The PDK used here is IHP SG13G2 with a modified .lib file: the timing, capacitance and power values were changed, while the .lef, .gds and wire RC files are unchanged. All results below are for the modified .lib, and differ from what the original PDK gives.

**src/rtl/uart_pkg.sv**
```systemverilog
// Shared types and default constants for the UART blocks.
// The PARITY state only exists when UART_TX_PARITY_EN is defined.
package uart_pkg;

  localparam int unsigned DEF_CLK_PER_BIT = 16;
  localparam int unsigned DEF_DATA_W      = 8;

`ifdef UART_TX_PARITY_EN
  typedef enum logic [2:0] {
    IDLE   = 3'd0,
    START  = 3'd1,
    DATA   = 3'd2,
    PARITY = 3'd3,
    STOP   = 3'd4
  } tx_state_e;
`else
  typedef enum logic [2:0] {
    IDLE   = 3'd0,
    START  = 3'd1,
    DATA   = 3'd2,
    STOP   = 3'd4
  } tx_state_e;
`endif

  // Encoding 2'b11 is not a member and behaves as PAR_NONE.
  typedef enum logic [1:0] {
    PAR_NONE = 2'b00,
    PAR_EVEN = 2'b01,
    PAR_ODD  = 2'b10
  } par_mode_e;

endpackage

```
**src/rtl/uart_bit_timer.sv**
```systemverilog
// Bit-period counter shared by the UART TX (and later RX): bit_end is a registered
// flag high during the last cycle of each CLK_PER_BIT-cycle bit.
module uart_bit_timer
  import uart_pkg::*;
#(
  parameter int unsigned CLK_PER_BIT = DEF_CLK_PER_BIT
) (
  input  logic clk,
  input  logic rst_n,
  input  logic clear,
  input  logic en,
  output logic bit_end,
  output logic bit_pre_end_c
);

  localparam int unsigned      CNT_W = $clog2(CLK_PER_BIT);
  localparam logic [CNT_W-1:0] LAST  = CNT_W'(CLK_PER_BIT - 1);

  logic [CNT_W-1:0] cnt;

  // Second-to-last cycle of a bit; lets the owner register flags for the last one.
  assign bit_pre_end_c = en && (cnt == LAST - CNT_W'(1));

  always_ff @(posedge clk) begin
    if (!rst_n || clear) begin
      cnt     <= '0;
      bit_end <= 1'b0;
    end else if (en) begin
      bit_end <= bit_pre_end_c;
      cnt     <= (cnt == LAST) ? '0 : cnt + CNT_W'(1);
    end else begin
      cnt     <= '0;
      bit_end <= 1'b0;
    end
  end

endmodule

```
**src/rtl/uart_tx_ext.sv**
```systemverilog
// UART transmitter with valid/ready payload handshake, optional 2 stop bits and,
// when UART_TX_PARITY_EN is defined, an even/odd parity bit.
module uart_tx_ext
  import uart_pkg::*;
#(
  parameter int unsigned CLK_PER_BIT = DEF_CLK_PER_BIT,
  parameter int unsigned DATA_W      = DEF_DATA_W
) (
  input  logic              clk,
  input  logic              rst_n,
  input  logic [DATA_W-1:0] tx_data_i,
  input  logic              tx_valid_i,
  output logic              tx_ready_o,
  input  logic [1:0]        parity_mode_i,
  input  logic              two_stop_i,
  output logic              tx_o,
  output logic              busy_o,
  output logic              done_o
);

  localparam int unsigned      IDX_W    = $clog2(DATA_W);
  localparam logic [IDX_W-1:0] LAST_IDX = IDX_W'(DATA_W - 1);

  tx_state_e         state;
  logic [DATA_W-1:0] shreg;
  logic [IDX_W-1:0]  bit_idx;
  logic              two_stop_q;
  logic              stop_idx;
  logic              take_c;
  logic              last_stop_c;
  logic              timer_en_c;
  logic              bit_end;
  logic              bit_pre_end_c;

`ifdef UART_TX_PARITY_EN
  logic par_en_q;
  logic par_bit_q;
`else
  logic unused_parity_mode;
  assign unused_parity_mode = ^parity_mode_i;
`endif

  assign take_c      = tx_valid_i && tx_ready_o;
  assign timer_en_c  = (state != IDLE);
  assign last_stop_c = (state == STOP) && (!two_stop_q || stop_idx);

  uart_bit_timer #(
    .CLK_PER_BIT(CLK_PER_BIT)
  ) u_bit_timer (
    .clk          (clk),
    .rst_n        (rst_n),
    .clear        (take_c),
    .en           (timer_en_c),
    .bit_end      (bit_end),
    .bit_pre_end_c(bit_pre_end_c)
  );

  always_ff @(posedge clk) begin
    if (!rst_n) begin
      state      <= IDLE;
      tx_o       <= 1'b1;
      tx_ready_o <= 1'b0;
      busy_o     <= 1'b0;
      done_o     <= 1'b0;
      shreg      <= '0;
      bit_idx    <= '0;
      two_stop_q <= 1'b0;
      stop_idx   <= 1'b0;
`ifdef UART_TX_PARITY_EN
      par_en_q   <= 1'b0;
      par_bit_q  <= 1'b0;
`endif
    end else begin
      done_o <= 1'b0;
      if (take_c) begin
        // Accepted either from IDLE or in the last stop cycle (back-to-back).
        state      <= START;
        tx_o       <= 1'b0;
        tx_ready_o <= 1'b0;
        busy_o     <= 1'b1;
        shreg      <= tx_data_i;
        bit_idx    <= '0;
        stop_idx   <= 1'b0;
        two_stop_q <= two_stop_i;
`ifdef UART_TX_PARITY_EN
        par_en_q   <= (parity_mode_i == PAR_EVEN) || (parity_mode_i == PAR_ODD);
        par_bit_q  <= (^tx_data_i) ^ (parity_mode_i == PAR_ODD);
`endif
      end else begin
        case (state)
          IDLE: begin
            tx_o       <= 1'b1;
            busy_o     <= 1'b0;
            tx_ready_o <= 1'b1;
          end
          START: begin
            if (bit_end) begin
              state <= DATA;
              tx_o  <= shreg[0];
            end
          end
          DATA: begin
            if (bit_end) begin
              if (bit_idx == LAST_IDX) begin
                state <= STOP;
                tx_o  <= 1'b1;
`ifdef UART_TX_PARITY_EN
                if (par_en_q) begin
                  state <= PARITY;
                  tx_o  <= par_bit_q;
                end
`endif
              end else begin
                bit_idx <= bit_idx + IDX_W'(1);
                shreg   <= shreg >> 1;
                tx_o    <= shreg[1];
              end
            end
          end
`ifdef UART_TX_PARITY_EN
          PARITY: begin
            if (bit_end) begin
              state <= STOP;
              tx_o  <= 1'b1;
            end
          end
`endif
          STOP: begin
            // Flag the final cycle of the last stop bit one cycle ahead.
            if (bit_pre_end_c && last_stop_c) begin
              tx_ready_o <= 1'b1;
              done_o     <= 1'b1;
            end
            if (bit_end) begin
              if (last_stop_c) begin
                state  <= IDLE;
                tx_o   <= 1'b1;
                busy_o <= 1'b0;
              end else begin
                stop_idx <= 1'b1;
              end
            end
          end
          default: begin
            state      <= IDLE;
            tx_o       <= 1'b1;
            busy_o     <= 1'b0;
            tx_ready_o <= 1'b0;
          end
        endcase
      end
    end
  end

endmodule

```
**config.mk**
```make
export PLATFORM = ihp-sg13g2
export DESIGN_NAME = uart_tx_ext
export DESIGN_NICKNAME = d
export VERILOG_FILES = /design/src/rtl/uart_pkg.sv /design/src/rtl/uart_bit_timer.sv /design/src/rtl/uart_tx_ext.sv
export SDC_FILE = /design/constraint.sdc
export NUM_CORES = 1
export LEC_CHECK = 0
export BUFFER_PORTS_ARGS = -buffer_cell sg13g2_buf_2
export CORE_ASPECT_RATIO = 0.9
export CORE_MARGIN = 20
export CORE_UTILIZATION = 40
export DETAILED_ROUTE_END_ITERATION = 8
export GPL_ROUTABILITY_DRIVEN = 0
export GPL_TIMING_DRIVEN = 0
export LIB_FILES = /design/modified/sg13g2_stdcell_typ_1p20V_25C.lib
export MAX_ROUTING_LAYER = Metal4
export PLACE_DENSITY = 0.65
export RECOVER_POWER = 50
export SYNTH_ARGS = -nofsm -noshare
export SYNTH_HDL_FRONTEND = slang
export SYNTH_HIERARCHICAL = 1
export SYNTH_SLANG_ARGS = --single-unit
export TNS_END_PERCENT = 10
```
**constraint.sdc**
```tcl
create_clock -name clk -period 1.92 [get_ports clk]
set_input_delay 0.384 -clock clk [delete_from_list [all_inputs] [get_ports clk]]
set_output_delay 0.384 -clock clk [all_outputs]
set_load 0.02 [all_outputs]
```
**ihp-sg13g2_excerpts/config.mk**
```make
# From ihp-sg13g2/config.mk (excerpt)
# The design's config.mk overrides what is set with ?=.
export DONT_USE_CELLS += \
sg13g2_lgcp_1 \
sg13g2_sighold \
sg13g2_slgcp_1 \
sg13g2_dfrbp_2
export MIN_ROUTING_LAYER    ?= Metal2
export MAX_ROUTING_LAYER    ?= Metal5
```
**ihp-sg13g2_excerpts/tech.lef**
```lef
# From ihp-sg13g2/lef/sg13g2_tech.lef (excerpt)
LAYER Metal1
  TYPE ROUTING ;
  DIRECTION HORIZONTAL ;
  PITCH 0.42 ;
  WIDTH 0.16 ;
END Metal1
LAYER Metal2
  TYPE ROUTING ;
  DIRECTION VERTICAL ;
  PITCH 0.48 ;
  WIDTH 0.20 ;
END Metal2
LAYER Metal3
  TYPE ROUTING ;
  DIRECTION HORIZONTAL ;
  PITCH 0.42 ;
  WIDTH 0.20 ;
END Metal3
LAYER Metal4
  TYPE ROUTING ;
  DIRECTION VERTICAL ;
  PITCH 0.48 ;
  WIDTH 0.20 ;
END Metal4
LAYER Metal5
  TYPE ROUTING ;
  DIRECTION HORIZONTAL ;
  PITCH 0.42 ;
  WIDTH 0.20 ;
END Metal5
# From ihp-sg13g2/lef/sg13g2_stdcell.lef (excerpt)
SITE CoreSite
  CLASS CORE ;
  SIZE 0.48 BY 3.78 ;
END CoreSite
```
**ihp-sg13g2_excerpts/setRC.tcl**
```tcl
# From ihp-sg13g2/setRC.tcl (excerpt)
# Resistance in kohm and capacitance in pF, per um of wire. Final timing uses extracted values instead.
set_layer_rc -layer Metal2 -resistance 2.53519E-03 -capacitance 1.69121E-04
set_layer_rc -layer Metal3 -resistance 1.54329E-03 -capacitance 1.82832E-04
set_layer_rc -layer Metal4 -resistance 6.31424E-04 -capacitance 1.66454E-04
set_layer_rc -layer Metal5 -resistance 6.84051E-04 -capacitance 8.57431E-05
set_wire_rc -signal -resistance 2.07259E-03 -capacitance 1.73072E-04
set_wire_rc -clock -resistance 2.48603E-03 -capacitance 1.44812E-04
```
**ihp-sg13g2_excerpts/modified/cells.lib**
```liberty
/* modified .lib (not the original values) */
/* Excerpt of the modified library that the flow read. Cells: for some kinds of gate, the type with
   the most total area after synthesis of the first run. Some cells of the worst setup path after
   layout of the first run are included. Some of that path's arcs have their delay table, with only
   the index points near the path's slews and loads. Where several tables fit an arc's edges, the
   slowest sets its delay; tables that set no delay on this path are left out. The other tables are
   samples, cut to their first index points. Everything else is left out. */
/* /design/modified/sg13g2_stdcell_typ_1p20V_25C.lib (modified) */
library (sg13g2_stdcell_typ_1p20V_25C) {
  delay_model : table_lookup;
  capacitive_load_unit (1,pf);
  leakage_power_unit : "1pW";
  time_unit : "1ns";
  voltage_unit : "1V";
  nom_voltage : 1.2;
  power_lut_template (POWER_7x7ds1) {
    variable_1 : input_transition_time;
    variable_2 : total_output_net_capacitance;
  }
  lu_table_template (TIMING_DELAY_7x7ds1) {
    variable_1 : input_net_transition;
    variable_2 : total_output_net_capacitance;
  }
  power_lut_template (passive_POWER_7x1ds1) {
    variable_1 : input_transition_time;
  }
  cell (sg13g2_a21oi_1) {
    area : 9.072;
    cell_leakage_power : 162.557;
    pin (Y) {
      direction : "output";
      function : "!((A1*A2)+B1)";
      internal_power () {
        related_pin : "B1";
        rise_power (POWER_7x7ds1) {
          index_1 ("0.0186, 0.0966");
          index_2 ("0.001, 0.0234");
          values ( \
            "0.00229297, 0.00275047", \
            "0.00223219, 0.00249601" \
          );
        }
      }
    }
    pin (A1) {
      direction : "input";
      capacitance : 0.00283308;
    }
    pin (A2) {
      direction : "input";
      capacitance : 0.00286652;
    }
    pin (B1) {
      direction : "input";
      capacitance : 0.00270559;
    }
  }
  cell (sg13g2_a21oi_2) {
    area : 14.5152;
    pin (Y) {
      direction : "output";
      function : "!((A1*A2)+B1)";
      timing () {
        related_pin : "A2";
        timing_sense : negative_unate;
        timing_type : combinational;
        cell_rise (TIMING_DELAY_7x7ds1) {
          index_1 ("0.0186, 0.0966, 0.174");
          index_2 ("0.001, 0.0468");
          values ( \
            "0.0530352, 0.193152", \
            "0.0816905, 0.22761", \
            "0.0983165, 0.256559" \
          );
        }
      }
    }
    pin (A1) {
      direction : "input";
      capacitance : 0.00546426;
    }
    pin (A2) {
      direction : "input";
      capacitance : 0.00571546;
    }
    pin (B1) {
      direction : "input";
      capacitance : 0.0053017;
    }
  }
  cell (sg13g2_and4_1) {
    area : 14.5152;
    cell_leakage_power : 148.871;
    pin (X) {
      direction : "output";
      function : "(A*B*C*D)";
      timing () {
        related_pin : "C";
        timing_sense : positive_unate;
        timing_type : combinational;
        cell_rise (TIMING_DELAY_7x7ds1) {
          index_1 ("0.174, 0.3294, 0.6408");
          index_2 ("0.001, 0.0234");
          values ( \
            "0.155871, 0.226979", \
            "0.184406, 0.258166", \
            "0.226965, 0.305348" \
          );
        }
      }
    }
    pin (A) {
      direction : "input";
      capacitance : 0.00182472;
    }
    pin (B) {
      direction : "input";
      capacitance : 0.00192176;
    }
    pin (C) {
      direction : "input";
      capacitance : 0.00191822;
    }
    pin (D) {
      direction : "input";
      capacitance : 0.00192435;
    }
  }
  cell (sg13g2_buf_1) {
    area : 7.2576;
    pin (X) {
      direction : "output";
      function : "A";
      timing () {
        related_pin : "A";
        timing_sense : positive_unate;
        timing_type : combinational;
        cell_fall (TIMING_DELAY_7x7ds1) {
          index_1 ("0.0186, 0.0966");
          index_2 ("0.001, 0.0234, 0.039, 0.0648");
          values ( \
            "0.0447936, 0.0917073, 0.121358, 0.170143", \
            "0.0726591, 0.120816, 0.150522, 0.199346" \
          );
        }
      }
    }
    pin (A) {
      direction : "input";
      capacitance : 0.00242183;
    }
  }
  cell (sg13g2_buf_16) {
    area : 45.36;
    cell_leakage_power : 1939.55;
    pin (X) {
      direction : "output";
      function : "A";
    }
    pin (A) {
      direction : "input";
      capacitance : 0.0182434;
    }
  }
  cell (sg13g2_dfrbpq_1) {
    area : 48.9888;
    cell_leakage_power : 740.248;
    pin (Q) {
      direction : "output";
      function : "IQ";
      timing () {
        related_pin : "CLK";
        timing_sense : non_unate;
        timing_type : rising_edge;
        cell_fall (TIMING_DELAY_7x7ds1) {
          index_1 ("0.0186, 0.0966, 0.174");
          index_2 ("0.001, 0.0234, 0.039");
          values ( \
            "0.138857, 0.188206, 0.219358", \
            "0.172705, 0.222168, 0.253443", \
            "0.195459, 0.244896, 0.276137" \
          );
        }
      }
    }
    pin (CLK) {
      direction : "input";
      capacitance : 0.00274198;
      internal_power () {
        rise_power (passive_POWER_7x1ds1) {
          index_1 ("0.0186, 0.0966");
          values ( \
            "0.00718042, 0.00692933" \
          );
        }
      }
    }
    pin (D) {
      direction : "input";
      capacitance : 0.00140542;
    }
    pin (RESET_B) {
      direction : "input";
      capacitance : 0.00503579;
    }
    ff (IQ,IQN) {
      clear : "RESET_B'";
      clocked_on : "CLK";
      next_state : "D";
    }
  }
  cell (sg13g2_inv_1) {
    area : 5.4432;
    cell_leakage_power : 64.2633;
    pin (Y) {
      direction : "output";
      function : "!(A)";
      timing () {
        related_pin : "A";
        timing_sense : negative_unate;
        timing_type : combinational;
        cell_rise (TIMING_DELAY_7x7ds1) {
          index_1 ("0.0186, 0.0966");
          index_2 ("0.001, 0.0234");
          values ( \
            "0.0324922, 0.134137", \
            "0.0629368, 0.201259" \
          );
        }
      }
    }
    pin (A) {
      direction : "input";
      capacitance : 0.00283878;
    }
  }
  cell (sg13g2_mux2_1) {
    area : 18.144;
    cell_leakage_power : 234.022;
    pin (X) {
      direction : "output";
      function : "(!S*A0)+(S*A1)";
      timing () {
        related_pin : "S";
        timing_sense : negative_unate;
        timing_type : combinational;
        when : "(A0 * !A1)";
        cell_fall (TIMING_DELAY_7x7ds1) {
          index_1 ("0.174, 0.3294, 0.6408");
          index_2 ("0.001, 0.0234");
          values ( \
            "0.216458, 0.290251", \
            "0.250636, 0.324535", \
            "0.300627, 0.374553" \
          );
        }
      }
      internal_power () {
        related_pin : "S";
        rise_power (POWER_7x7ds1) {
          index_1 ("0.0186, 0.0966, 0.174");
          index_2 ("0.001, 0.0234");
          values ( \
            "0.00816909, 0.00851163", \
            "0.00808689, 0.00841206", \
            "0.00805881, 0.00832026" \
          );
        }
      }
    }
    pin (A0) {
      direction : "input";
      capacitance : 0.00261372;
    }
    pin (A1) {
      direction : "input";
      capacitance : 0.00271153;
    }
    pin (S) {
      direction : "input";
      capacitance : 0.00474729;
    }
  }
  cell (sg13g2_nand2_1) {
    area : 7.2576;
    cell_leakage_power : 57.6844;
    pin (Y) {
      direction : "output";
      function : "!(A*B)";
      timing () {
        related_pin : "A";
        timing_sense : negative_unate;
        timing_type : combinational;
        cell_rise (TIMING_DELAY_7x7ds1) {
          index_1 ("0.0186, 0.0966");
          index_2 ("0.001, 0.0234");
          values ( \
            "0.0188559, 0.072094", \
            "0.0362756, 0.107496" \
          );
        }
      }
    }
    pin (A) {
      direction : "input";
      capacitance : 0.00230874;
    }
    pin (B) {
      direction : "input";
      capacitance : 0.0023825;
    }
  }
  cell (sg13g2_nor2_1) {
    area : 7.2576;
    cell_leakage_power : 60.5342;
    pin (Y) {
      direction : "output";
      function : "!(A+B)";
      timing () {
        related_pin : "A";
        timing_sense : negative_unate;
        timing_type : combinational;
        cell_rise (TIMING_DELAY_7x7ds1) {
          index_1 ("0.0966, 0.174");
          index_2 ("0.0234, 0.039, 0.0648");
          values ( \
            "0.240767, 0.347063, 0.522627", \
            "0.272811, 0.380463, 0.556141" \
          );
        }
      }
    }
    pin (A) {
      direction : "input";
      capacitance : 0.00304068;
    }
    pin (B) {
      direction : "input";
      capacitance : 0.00291906;
    }
  }
  cell (sg13g2_o21ai_1) {
    area : 9.072;
    cell_leakage_power : 162.099;
    pin (Y) {
      direction : "output";
      function : "!((A1+A2)*B1)";
      timing () {
        related_pin : "A1";
        timing_sense : negative_unate;
        timing_type : combinational;
        cell_rise (TIMING_DELAY_7x7ds1) {
          index_1 ("0.0186, 0.0966, 0.174");
          index_2 ("0.001, 0.0234");
          values ( \
            "0.082215, 0.275061", \
            "0.117278, 0.314919", \
            "0.140077, 0.349031" \
          );
        }
      }
    }
    pin (A1) {
      direction : "input";
      capacitance : 0.00276467;
    }
    pin (A2) {
      direction : "input";
      capacitance : 0.00273929;
    }
    pin (B1) {
      direction : "input";
      capacitance : 0.0026319;
    }
  }
  cell (sg13g2_or3_2) {
    area : 14.5152;
    cell_leakage_power : 175.497;
    pin (X) {
      direction : "output";
      function : "(A+B+C)";
      timing () {
        related_pin : "A";
        timing_sense : positive_unate;
        timing_type : combinational;
        cell_rise (TIMING_DELAY_7x7ds1) {
          index_1 ("0.0186, 0.0966");
          index_2 ("0.001, 0.0468");
          values ( \
            "0.105001, 0.208858", \
            "0.166725, 0.271579" \
          );
        }
      }
    }
    pin (A) {
      direction : "input";
      capacitance : 0.00245641;
    }
    pin (B) {
      direction : "input";
      capacitance : 0.00239546;
    }
    pin (C) {
      direction : "input";
      capacitance : 0.00227687;
    }
  }
  cell (sg13g2_tiehi) {
    area : 7.2576;
    cell_leakage_power : 41.8076;
    pin (L_HI) {
      direction : "output";
      function : "1";
    }
  }
  cell (sg13g2_xor2_1) {
    area : 14.5152;
    cell_leakage_power : 205.147;
    pin (X) {
      direction : "output";
      function : "(A^B)";
      timing () {
        related_pin : "A";
        timing_sense : non_unate;
        timing_type : combinational;
        cell_rise (TIMING_DELAY_7x7ds1) {
          index_1 ("0.0186, 0.0966");
          index_2 ("0.001, 0.0234, 0.039");
          values ( \
            "0.0898511, 0.291721, 0.42998", \
            "0.13363, 0.342364, 0.481073" \
          );
        }
      }
    }
    pin (A) {
      direction : "input";
      capacitance : 0.00499838;
    }
    pin (B) {
      direction : "input";
      capacitance : 0.00446798;
    }
  }
}
```
Results with the modified .lib:
Use of the excerpt's cells after synthesis of the first run:

Instances and area
* dfrbpq_1: count 25, area of all instances 1224.7 sq um
* mux2_1: count 8, area of all instances 145.2 sq um
* a21oi_1: count 12, area of all instances 108.9 sq um
* a21oi_2: count 7, area of all instances 101.6 sq um
* o21ai_1: count 9, area of all instances 81.6 sq um
* nand2_1: count 11, area of all instances 79.8 sq um
* nor2_1: count 11, area of all instances 79.8 sq um
* inv_1: count 11, area of all instances 59.9 sq um
* buf_16: count 1, area of all instances 45.4 sq um
* xor2_1: count 3, area of all instances 43.5 sq um
* buf_1: count 5, area of all instances 36.3 sq um
* and4_1: count 2, area of all instances 29.0 sq um
* or3_2: count 1, area of all instances 14.5 sq um
* tiehi: count 2, area of all instances 14.5 sq um
* types not in the excerpt (17): count 37, area of all instances 408.1 sq um
* all cells: count 145, area of all instances 2472.9 sq um

Cell delays on the worst setup path of the routed design of the first run:

Extracted parasitics: loads include the wires, and delays are computed at the effective capacitance, not at the whole load.

* path type: reg-to-reg
* launch clock arrival: 0.1660 ns

Arcs
* dfrbpq_1: pins CLK to Q, transitions rise to fall, wire delay to the input 0.0000 ns, input transition 0.0400 ns, fanout 1, load 0.0213 pF, arc delay 0.1926 ns, output arrival 0.3586 ns
* buf_16: pins A to X, transitions fall to fall, wire delay to the input 0.0003 ns, input transition 0.0656 ns, fanout 3, load 0.0127 pF, arc delay 0.0744 ns, output arrival 0.4333 ns
* buf_1: pins A to X, transitions fall to fall, wire delay to the input 0.0002 ns, input transition 0.0170 ns, fanout 8, load 0.0356 pF, arc delay 0.1140 ns, output arrival 0.5475 ns
* nor2_1: pins A to Y, transitions fall to rise, wire delay to the input 0.0002 ns, input transition 0.0979 ns, fanout 7, load 0.0294 pF, arc delay 0.2822 ns, output arrival 0.8300 ns
* and4_1: pins C to X, transitions rise to rise, wire delay to the input 0.0004 ns, input transition 0.2996 ns, fanout 1, load 0.0098 pF, arc delay 0.2076 ns, output arrival 1.0380 ns
* buf_8: pins A to X, transitions rise to rise, wire delay to the input 0.0000 ns, input transition 0.0556 ns, fanout 2, load 0.0124 pF, arc delay 0.0665 ns, output arrival 1.1045 ns
* buf_1: pins A to X, transitions rise to rise, wire delay to the input 0.0001 ns, input transition 0.0182 ns, fanout 8, load 0.0498 pF, arc delay 0.1600 ns, output arrival 1.2647 ns
* mux2_1: pins S to X, transitions rise to fall, wire delay to the input 0.0006 ns, input transition 0.1763 ns, fanout 1, load 0.0064 pF, arc delay 0.2348 ns, output arrival 1.5002 ns
* a21oi_2: pins A2 to Y, transitions fall to rise, wire delay to the input 0.0000 ns, input transition 0.0491 ns, fanout 1, load 0.0044 pF, arc delay 0.0748 ns, output arrival 1.5750 ns

* data arrival time: 1.5751 ns
* required time: 1.9765 ns
* setup slack: 0.4014 ns

Results with the modified .lib:
==> results of run 1 <==
## critical path, delay by kind of cell (launching register included)
kind	cells	cell delay, ns
AND/OR/NAND/NOR	2	0.49
buffers and inverters	4	0.41
AO/OA/AOI/OAI	1	0.07
multiplexers	1	0.23
flip-flops	1	0.19
## cells in the final DEF (no fill, tap or decap), types with 5 or more instances in the layout
master / n
buf_1: 19
nand2b_1: 5
nor2_1: 12
buf_4: 5
nor2b_1: 5
nand2_1: 11
nand3_1: 5
dfrbpq_1: 25
a21oi_2: 7
mux2_1: 8
inv_1: 14
buf_2: 10
tiehi: 25
a21oi_1: 12
o21ai_1: 9
## logic make-up after synthesis
| family | Yosys count | synth area share (%) |
|---|---|---|
| AO/OA/AOI/OAI | 32 | 13.6 |
| XOR/XNOR | 4 | 2.35 |
| buffers and inverters | 18 | 6.68 |
| flip-flops | 25 | 49.5 |
| multiplexers | 9 | 6.68 |
| other | 2 | 0.587 |
| AND/OR/NAND/NOR | 55 | 20.5 |
## final cells by class
type / count / area [sq um]
Tie cell: 25 / 181
Buffer: 7 / 105
Clock buffer: 5 / 72.6
Inverter: 11 / 59.9
Timing Repair Buffer: 24 / 192
Sequential cell: 25 / 1220
Multi-Input combinational cell: 100 / 1070
Fill cell: 367 / 3010
Clock inverter: 3 / 16.3
## final timing paths
check / start / to / slack (ns) / cells after the start
max: state[0]$_SDFFE_PN0P_ / shreg[2]$_SDFFE_PN0P_ / 0.40 / 8
min: state[2]$_SDFFE_PP0P_ / state[1]$_SDFFE_PP0P_ / 0.25 / 1
max reg2reg: state[0]$_SDFFE_PN0P_ / shreg[2]$_SDFFE_PN0P_ / 0.40 / 8
min reg2reg: state[2]$_SDFFE_PP0P_ / state[1]$_SDFFE_PP0P_ / 0.25 / 1
## flip-flops by register name, indices dropped and copies added, names as in the netlist
| signal | flops |
|---|---|
| stop_idx | 1 |
| bit_idx | 3 |
| state | 3 |
| done_o | 1 |
| tx_ready_o | 1 |
| u_bit_timer/bit_end | 1 |
| tx_o | 1 |
| busy_o | 1 |
| two_stop_q | 1 |
| shreg | 8 |
| u_bit_timer/cnt | 4 |
## power groups by stage
stage | Clock (mW) | Combinational, mW | Sequential [mW]
global placement | 0 | 0.0733 | 0.483
CTS | 0.203 | 0.0785 | 0.478
detailed placement | 0 | 0.0782 | 0.484
floorplan | 0 | 0.0519 | 0.485
global route | 0.221 | 0.0874 | 0.479
finish | 0.194 | 0.0777 | 0.478
## per-stage QoR
stage / hold slack (ns) / cells / setup WS (ns) / instance area (sq um)
global route: 0.277 / 200 / 0.320 / 2920
floorplan: 0.255 / 168 / 0.824 / 2640
CTS: 0.260 / 200 / 0.461 / 2930
global placement: 0.269 / 183 / 0.633 / 2780
detailed placement: 0.249 / 192 / 0.486 / 2840
finish: 0.252 / 200 / 0.401 / 2920
## metal layers
| metal | wire [um] | vias up | share of wire (%) | track usage (%) |
|---|---|---|---|---|
| Metal5 | 0 | - | 0 | - |
| Metal4 | 211 | 0 | 5.1 | 0.213 |
| Metal3 | 1810 | 46 | 44 | 6.54 |
| Metal2 | 2120 | 470 | 51 | 11.4 |
| Metal1 | - | 598 | - | - |
==> key figures, run 1 <==
Clocking
  • Post-CTS sizing: 0
  • H-tree depth: 2
  • CTS buffer count: 5
  • Sink Count: 25
  • Worst-path clk slew: 0.04 ns
  • Clock buffer depth: 2
  • Post-CTS setup buffers: 0
  • Later-pin clock latency in the skew report: 0.17 ns
  • TritonCTS clock tree: done
  • Root Buffer: buf_4
  • Hold buffers post-CTS: 0

Synth
  • Synth cell types: 31
  • Dominant synthesized flop cell: dfrbpq_1
  • Post-Syn Instances: 145
  • Most common cell in the netlist: dfrbpq_1
  • Post-synthesis sequential area ratio: 49.5%
  • #FFs+latches synth: 25
  • Ys Warns: 4
  • Avg Cell Area, Syn: 17.1 sq um
  • Synth top area share: 49.5%
  • Post-Syn Area: 2470 sq um
  • Post-synth top area cell: dfrbpq_1
  • Area contributors post-synth: dfrbpq_1 (50%), mux2_1 (5.9%), a21oi_1 (4.4%)
  • Most instantiated cells after synthesis: dfrbpq_1 (25), a21oi_1 (12), inv_1 (11), nand2_1 (11), nor2_1 (11)

Placement
  • Post-DP HPWL: 3.29 mm
  • IO Port Bufs: 15

Timing
  • Final Critical Period: 1.52 ns
  • Fmax achieved: 0.658 GHz
  • Worst Tran Pin Value: 0.300 ns
  • Fin. max-slew vios: 0
  • Setup-failing EPs final: 0
  • RSZ-0062 raised after global routing: no
  • Slew HR: 88.1%
  • Setup Skew: 0.00415 ns
  • Final period utilization: 79.1%
  • Final hold violation count: 0
  • Max-fanout violation count: 0
  • Final TNS setup: 0 ns

Final layout
  • Layout cell share with drive strength beyond 1: 13.5%
  • Area Growth Syn to Fin: 18.0%
  • Antenna cell count: 0
  • Layout Utilization: 49.2%
  • # nets final: 213

Die
  • I/O pin count: 18
  • Die Wd: 123 um
  • Core ar.: 5930 sq um
  • Rows: 19
  • Tapcells: 0
  • DIE HEIGHT: 115 um
  • Die Area: 14100 sq um
  • Starting Density: 41.7%

Setup path
  • Critical Path RT: 1.98 ns
  • Worst Path Max Fanout: 8
  • Max incr delay on CP: 0.28 ns
  • Worst path cell trace: buf_16 > buf_1 > nor2_1 > and4_1 > buf_8 > buf_1 > mux2_1 > a21oi_2
  • CP startpoint kind: register
  • Critical Path Sink Type: register
  • Cell repeated most along the worst path: buf_1
  • Arrival time at the worst endpoint: 1.58 ns
  • Setup CP Type: reg2reg
  • Critical path's slowest cell: nor2_1

Global route
  • Initial antenna violation count: 0
  • Pin count of the biggest net entering global routing: 9
  • Total grt overflow: 0
  • Vias in the first global route: 1149
  • First-pass GRT wire length: 6.69 mm
  • GRT Util Overall: 6.11%

Pwr
  • Seq pwr share: 63.7%
  • Clock Power Share: 25.9%
  • Switching share of power: 22.0%
  • Leak pwr: 161 nW
  • Design Power: 0.750 mW
  • P per Cell Area: 257 nW/um^2
  • Sw power: 0.165 mW
  • IR drop worst, VDD: 1420 uV
  • Comb power frac: 10.4%
  • Power Internal: 0.585 mW

Status
  • Outcome: completed

Routing
  • Routed Antenna Nets: 0
  • Final wirelength: 4.13 mm
  • Average wire per standard cell: 20.7 um
  • Initial DRC Count: 68
  • First drt pass iteration count: 4
  • Via count: 1114
  • Drt drc: 0
  • Vias per inst: 5.57

Worst hold path
  • Worst min path class: reg2reg

Job
  • Max cap viols: 0
Power figures use the tool's default switching activity.
==> run 2, diff against run 1 <==
- clock period: 1.92 -> 1.47 ns (I/O delays scaled with it)
Results with the modified .lib:
==> key figures, run 2 (synthesis results as in run 1) <==
Status
  • Outcome: completed

Routing
  • Average wire per standard cell: 20.8 um
  • DRT Metal2 WL: 2.18 mm
  • Routed Antenna Nets: 0
  • Final wirelength: 4.17 mm
  • Via count: 1113
  • Drt drc: 0
  • DR WL Metal3: 1.81 mm
  • First drt pass iteration count: 4
  • DR WL Metal4: 176 um
  • Vias per inst: 5.57
  • Initial DRC Count: 71

Clocking
  • TritonCTS clock tree: done
  • Later-pin clock latency in the skew report: 0.17 ns
  • Worst-path clk slew: 0.04 ns
  • Clock buffer depth: 2
  • Post-CTS setup buffers: 0
  • Sink Count: 25
  • H-tree depth: 2
  • CTS buffer count: 5
  • Root Buffer: buf_4

Die
  • Core ar.: 5930 sq um
  • Rows: 19
  • DIE HEIGHT: 115 um
  • Tapcells: 0
  • Die Wd: 123 um
  • Starting Density: 41.7%
  • I/O pin count: 18
  • Die Area: 14100 sq um

Placement
  • Dpl ws: 0.0359 ns
  • IO Port Bufs: 15
  • Instance area at placement: 2840 sq um
  • Post-DP HPWL: 3.29 mm

Pwr
  • Leak pwr: 160 nW
  • IR drop worst, VDD: 1860 uV
  • Design Power: 0.980 mW
  • P per Cell Area: 334 nW/um^2

Timing
  • Final hold violation count: 0
  • Fmax achieved: 0.714 GHz
  • Slew HR: 91.6%
  • RSZ-0062 raised after global routing: no
  • Worst Tran Pin Value: 0.210 ns
  • Setup Skew: 0.00418 ns
  • Final Critical Period: 1.40 ns
  • Max-fanout violation count: 0
  • Fin. max-slew vios: 0
  • Final TNS setup: 0 ns
  • PnR worst setup slack: 0.0692 ns
  • Final period utilization: 95.3%
  • Setup-failing EPs final: 0

Job
  • Max cap viols: 0

Final layout
  • Largest registers: shreg (8), u_bit_timer/cnt (4)
  • Antenna cell count: 0
  • Max FFs per register: 8
  • Final instance area: 2930 sq um
  • Number of fill cells: 367
  • Largest Register: shreg
  • Most frequent cells in the layout: dfrbpq_1 (25), tiehi (25), buf_1 (17), inv_1 (14)
  • Area Growth Syn to Fin: 18.6%
  • # nets final: 213
  • Layout cell share with drive strength beyond 1: 15.5%

Setup path
  • Critical Path Sink Type: register
  • RR Startpoint: state[0]$_SDFFE_PN0P_
  • Critical Path RT: 1.53 ns
  • Reg2reg setup slack: 0.07 ns
  • Worst setup startpoint: state[0]$_SDFFE_PN0P_
  • Setup CP Type: reg2reg
  • Reg2reg path depth: 8
  • R2R Path End: shreg[0]$_SDFFE_PN0P_
  • Arrival time at the worst endpoint: 1.46 ns
  • Worst Path Max Fanout: 8
  • CP startpoint kind: register

Worst hold path
  • Min-Delay Endpoint: state[1]$_SDFFE_PP0P_
  • Worst min path class: reg2reg
  • Hold Path Origin: state[2]$_SDFFE_PP0P_
  • Min-Delay Path Depth: 1

Global route
  • First-pass GRT wire length: 6.69 mm
  • Initial antenna violation count: 0
  • GRT Util Overall: 6.11%
  • Pin count of the biggest net entering global routing: 9
  • Total grt overflow: 0
  • Vias in the first global route: 1149
## run 2: changes by cell type in the layout (fill, tap and decap cells not counted)
cell,before,now
buf_1,19,17
buf_2,10,12
nor2_1,12,11
nor2_2,0,1
nor3_1,4,3
nor3_2,0,1
## run 2: metal layers
metal | global-route usage, % | vias to the layer above | share of wire, %
Metal5 | - | - | 0
Metal4 | 0.213 | 0 | 4.2
Metal3 | 6.54 | 38 | 43
Metal2 | 11.4 | 478 | 52
Metal1 | - | 597 | -
## run 2: timing repair
action,4_1_cts,5_1_grt
resized for setup,0,2
endpoints found under the setup margin,0,3
hold buffers,0,0
## run 2: layout make-up
class                   instances  area (sq um)  share of cell area [%]
plain buffers                   7           105                    3.59
tie cells                      25           181                    6.19
clock inverters                 3          16.3                   0.557
repair buffers                 24           196                    6.68
inverters                      11          59.9                    2.04
multi-input cells             100          1080                    36.7
flip-flops and latches         25          1220                    41.8
clock buffers                   5          72.6                    2.48
## run 2: worst max-delay path, cell delays in order, from the launching register on
cell,delay (ns)
dfrbpq_1,0.19
buf_16,0.07
buf_1,0.12
nor2_2,0.18
and4_1,0.18
buf_8,0.07
buf_1,0.16
mux2_1,0.24
a21oi_2,0.07
## run 2: metrics by stage
step / cells / util, % / hold slack [ns]
2_1_floorplan: 168 / - / 0.255
4_1_cts: 200 / 49.4 / 0.260
6_report: 200 / 49.4 / 0.252
5_1_grt: 200 / 49.4 / 0.277
3_3_place_gp: 183 / 46.8 / 0.269
3_5_place_dp: 192 / 47.9 / 0.249
## run 2: how the worst max path moves through the flow
stage / endpoint / slack, ns / cells past startpoint
6_report: shreg[0]$_SDFFE_PN0P_ / 0.07 / 8
5_1_grt: shreg[4]$_SDFFE_PN0P_ / 0.003 / 8
3_3_place_gp: tx_ready_o$_SDFFE_PP0P_ / 0.18 / 7
2_1_floorplan: tx_ready_o$_SDFFE_PP0P_ / 0.37 / 7
4_1_cts: tx_ready_o$_SDFFE_PP0P_ / 0.01 / 9
3_5_place_dp: tx_ready_o$_SDFFE_PP0P_ / 0.04 / 9
## run 2: power breakdown
group | switching (mW) | internal [mW]
Sequential | 0.00836 | 0.616
Clock | 0.147 | 0.106
Combinational | 0.0599 | 0.0423
Total | 0.216 | 0.765
==> run 3, diff against run 2 <==
- CORE_UTILIZATION: 40 -> 50
- PLACE_DENSITY: 0.65 -> 0.78
Results with the modified .lib:
==> key figures, run 3 (synthesis results as in run 1) <==
Status
  • Outcome: completed

Routing
  • Drt drc: 0
  • Via count: 1119
  • First drt pass iteration count: 4
  • Routed Antenna Nets: 0
  • Average wire per standard cell: 20.0 um
  • Vias per inst: 5.51
  • Initial DRC Count: 73
  • Final wirelength: 4.06 mm

Setup path
  • CP startpoint kind: register
  • Arrival time at the worst endpoint: 1.39 ns
  • Worst Path Max Fanout: 8
  • Critical Path RT: 1.52 ns
  • Setup CP Type: reg2reg
  • Critical Path Sink Type: register

Timing
  • Final Critical Period: 1.34 ns
  • Fmax achieved: 0.745 GHz
  • Final TNS setup: 0 ns
  • Worst Tran Pin Value: 0.225 ns
  • Setup Skew: 0.00544 ns
  • RSZ-0062 raised after global routing: no
  • Final hold violation count: 0
  • Max-fanout violation count: 0
  • PnR worst setup slack: 0.127 ns
  • Setup-failing EPs final: 0
  • Final period utilization: 91.4%
  • Worst hold slack: 0.249 ns
  • Slew HR: 91.0%
  • Fin. max-slew vios: 0

Final layout
  • Largest registers: shreg (8), u_bit_timer/cnt (4)
  • Antenna cell count: 0
  • Max FFs per register: 8
  • Sequential Area: 1220 sq um
  • Largest Register: shreg
  • # nets final: 216
  • Most frequent cells in the layout: dfrbpq_1 (25), tiehi (25), buf_1 (20), inv_1 (14)
  • Multi-input logic area: 1080 sq um
  • Area Growth Syn to Fin: 19.4%
  • Layout cell share with drive strength beyond 1: 15.3%
  • Number of fill cells: 224

Placement
  • Dpl ws: 0.0487 ns
  • Post-DP HPWL: 3.28 mm
  • IO Port Bufs: 15

Pwr
  • IR drop worst, VDD: 3880 uV
  • Leak pwr: 98.1 nW
  • Sw power: 0.218 mW
  • Design Power: 0.984 mW
  • Switching share of power: 22.2%
  • Clock Power Share: 25.9%
  • P per Cell Area: 333 nW/um^2
  • Power Internal: 0.766 mW
  • Seq pwr share: 63.5%
  • Comb power frac: 10.6%

Die
  • Rows: 16
  • Tapcells: 0
  • Die Wd: 114 um
  • Die Area: 12200 sq um
  • I/O pin count: 18
  • DIE HEIGHT: 107 um
  • Starting Density: 55.3%
  • Core ar.: 4470 sq um

Global route
  • Pin count of the biggest net entering global routing: 9
  • First-pass GRT wire length: 6.70 mm
  • Initial antenna violation count: 0
  • GRT Util Overall: 7.02%
  • Vias in the first global route: 1140
  • Total grt overflow: 0

Worst hold path
  • Worst min path class: reg2reg

Clocking
  • Hold buffers post-CTS: 0
  • Clock buffer depth: 2
  • Worst-path clk slew: 0.04 ns
  • Sink Count: 25
  • Later-pin clock latency in the skew report: 0.16 ns
  • H-tree depth: 2
  • CTS buffer count: 5
  • Root Buffer: buf_4
  • TritonCTS clock tree: done

Job
  • Max cap viols: 0
-- run 3: cell type report --
cell class | instances | share of cell area (%)
buffer | 7 | 3.56
clock buffer | 5 | 2.46
clock inverter | 3 | 0.553
inverter | 11 | 2.03
multi-input combinational | 100 | 36.4
sequential | 25 | 41.5
tie | 25 | 6.14
timing repair buffer | 27 | 7.37
-- run 3: per-layer routing --
metal	wire length, um	global-route usage, %	up-vias
Metal5	0	-	-
Metal4	229	0.322	0
Metal3	1710	7.87	41
Metal2	2110	12.6	474
Metal1	-	-	604
-- run 3: critical path, stage by stage, from the launching register on --
cell      delay [ns]
dfrbpq_1        0.19
buf_16          0.07
buf_1           0.12
nor2_2          0.14
and4_1          0.17
buf_8           0.07
buf_1           0.16
mux2_1          0.23
a21oi_2         0.07
-- run 3: through the flow --
stage                     std cells  util, %  instance area, sq um
after floorplan                 168        -                  2640
after global placement          183     62.1                  2780
after detailed placement        192     63.6                  2840
after CTS                       200     65.5                  2930
after global routing            203     66.1                  2950
final                           203     66.1                  2950
-- run 3: power by group through the flow --
stage / Clock, mW / Combinational [mW] / Sequential, mW
2_1_floorplan: 0 / 0.0678 / 0.633
5_1_grt: 0.288 / 0.118 / 0.626
6_report: 0.254 / 0.104 / 0.625
3_3_place_gp: 0 / 0.0946 / 0.631
3_5_place_dp: 0 / 0.102 / 0.632
4_1_cts: 0.260 / 0.102 / 0.625
-- run 3: worst paths after layout --
check,start,slack [ns],end,cells past startpoint
worst max register to register,state[0]$_SDFFE_PN0P_,0.13,shreg[2]$_SDFFE_PN0P_,8
worst max-delay path,state[0]$_SDFFE_PN0P_,0.13,shreg[2]$_SDFFE_PN0P_,8
worst min register to register,state[2]$_SDFFE_PP0P_,0.25,state[1]$_SDFFE_PP0P_,1
worst min-delay path,state[2]$_SDFFE_PP0P_,0.25,state[1]$_SDFFE_PP0P_,1
-- run 3: what timing repair did --
item / in CTS / in global routing
endpoints found under the hold margin: 0 / 0
setup buffers: 0 / 3
endpoints found under the setup margin: 0 / 8
resized for setup: 0 / 2
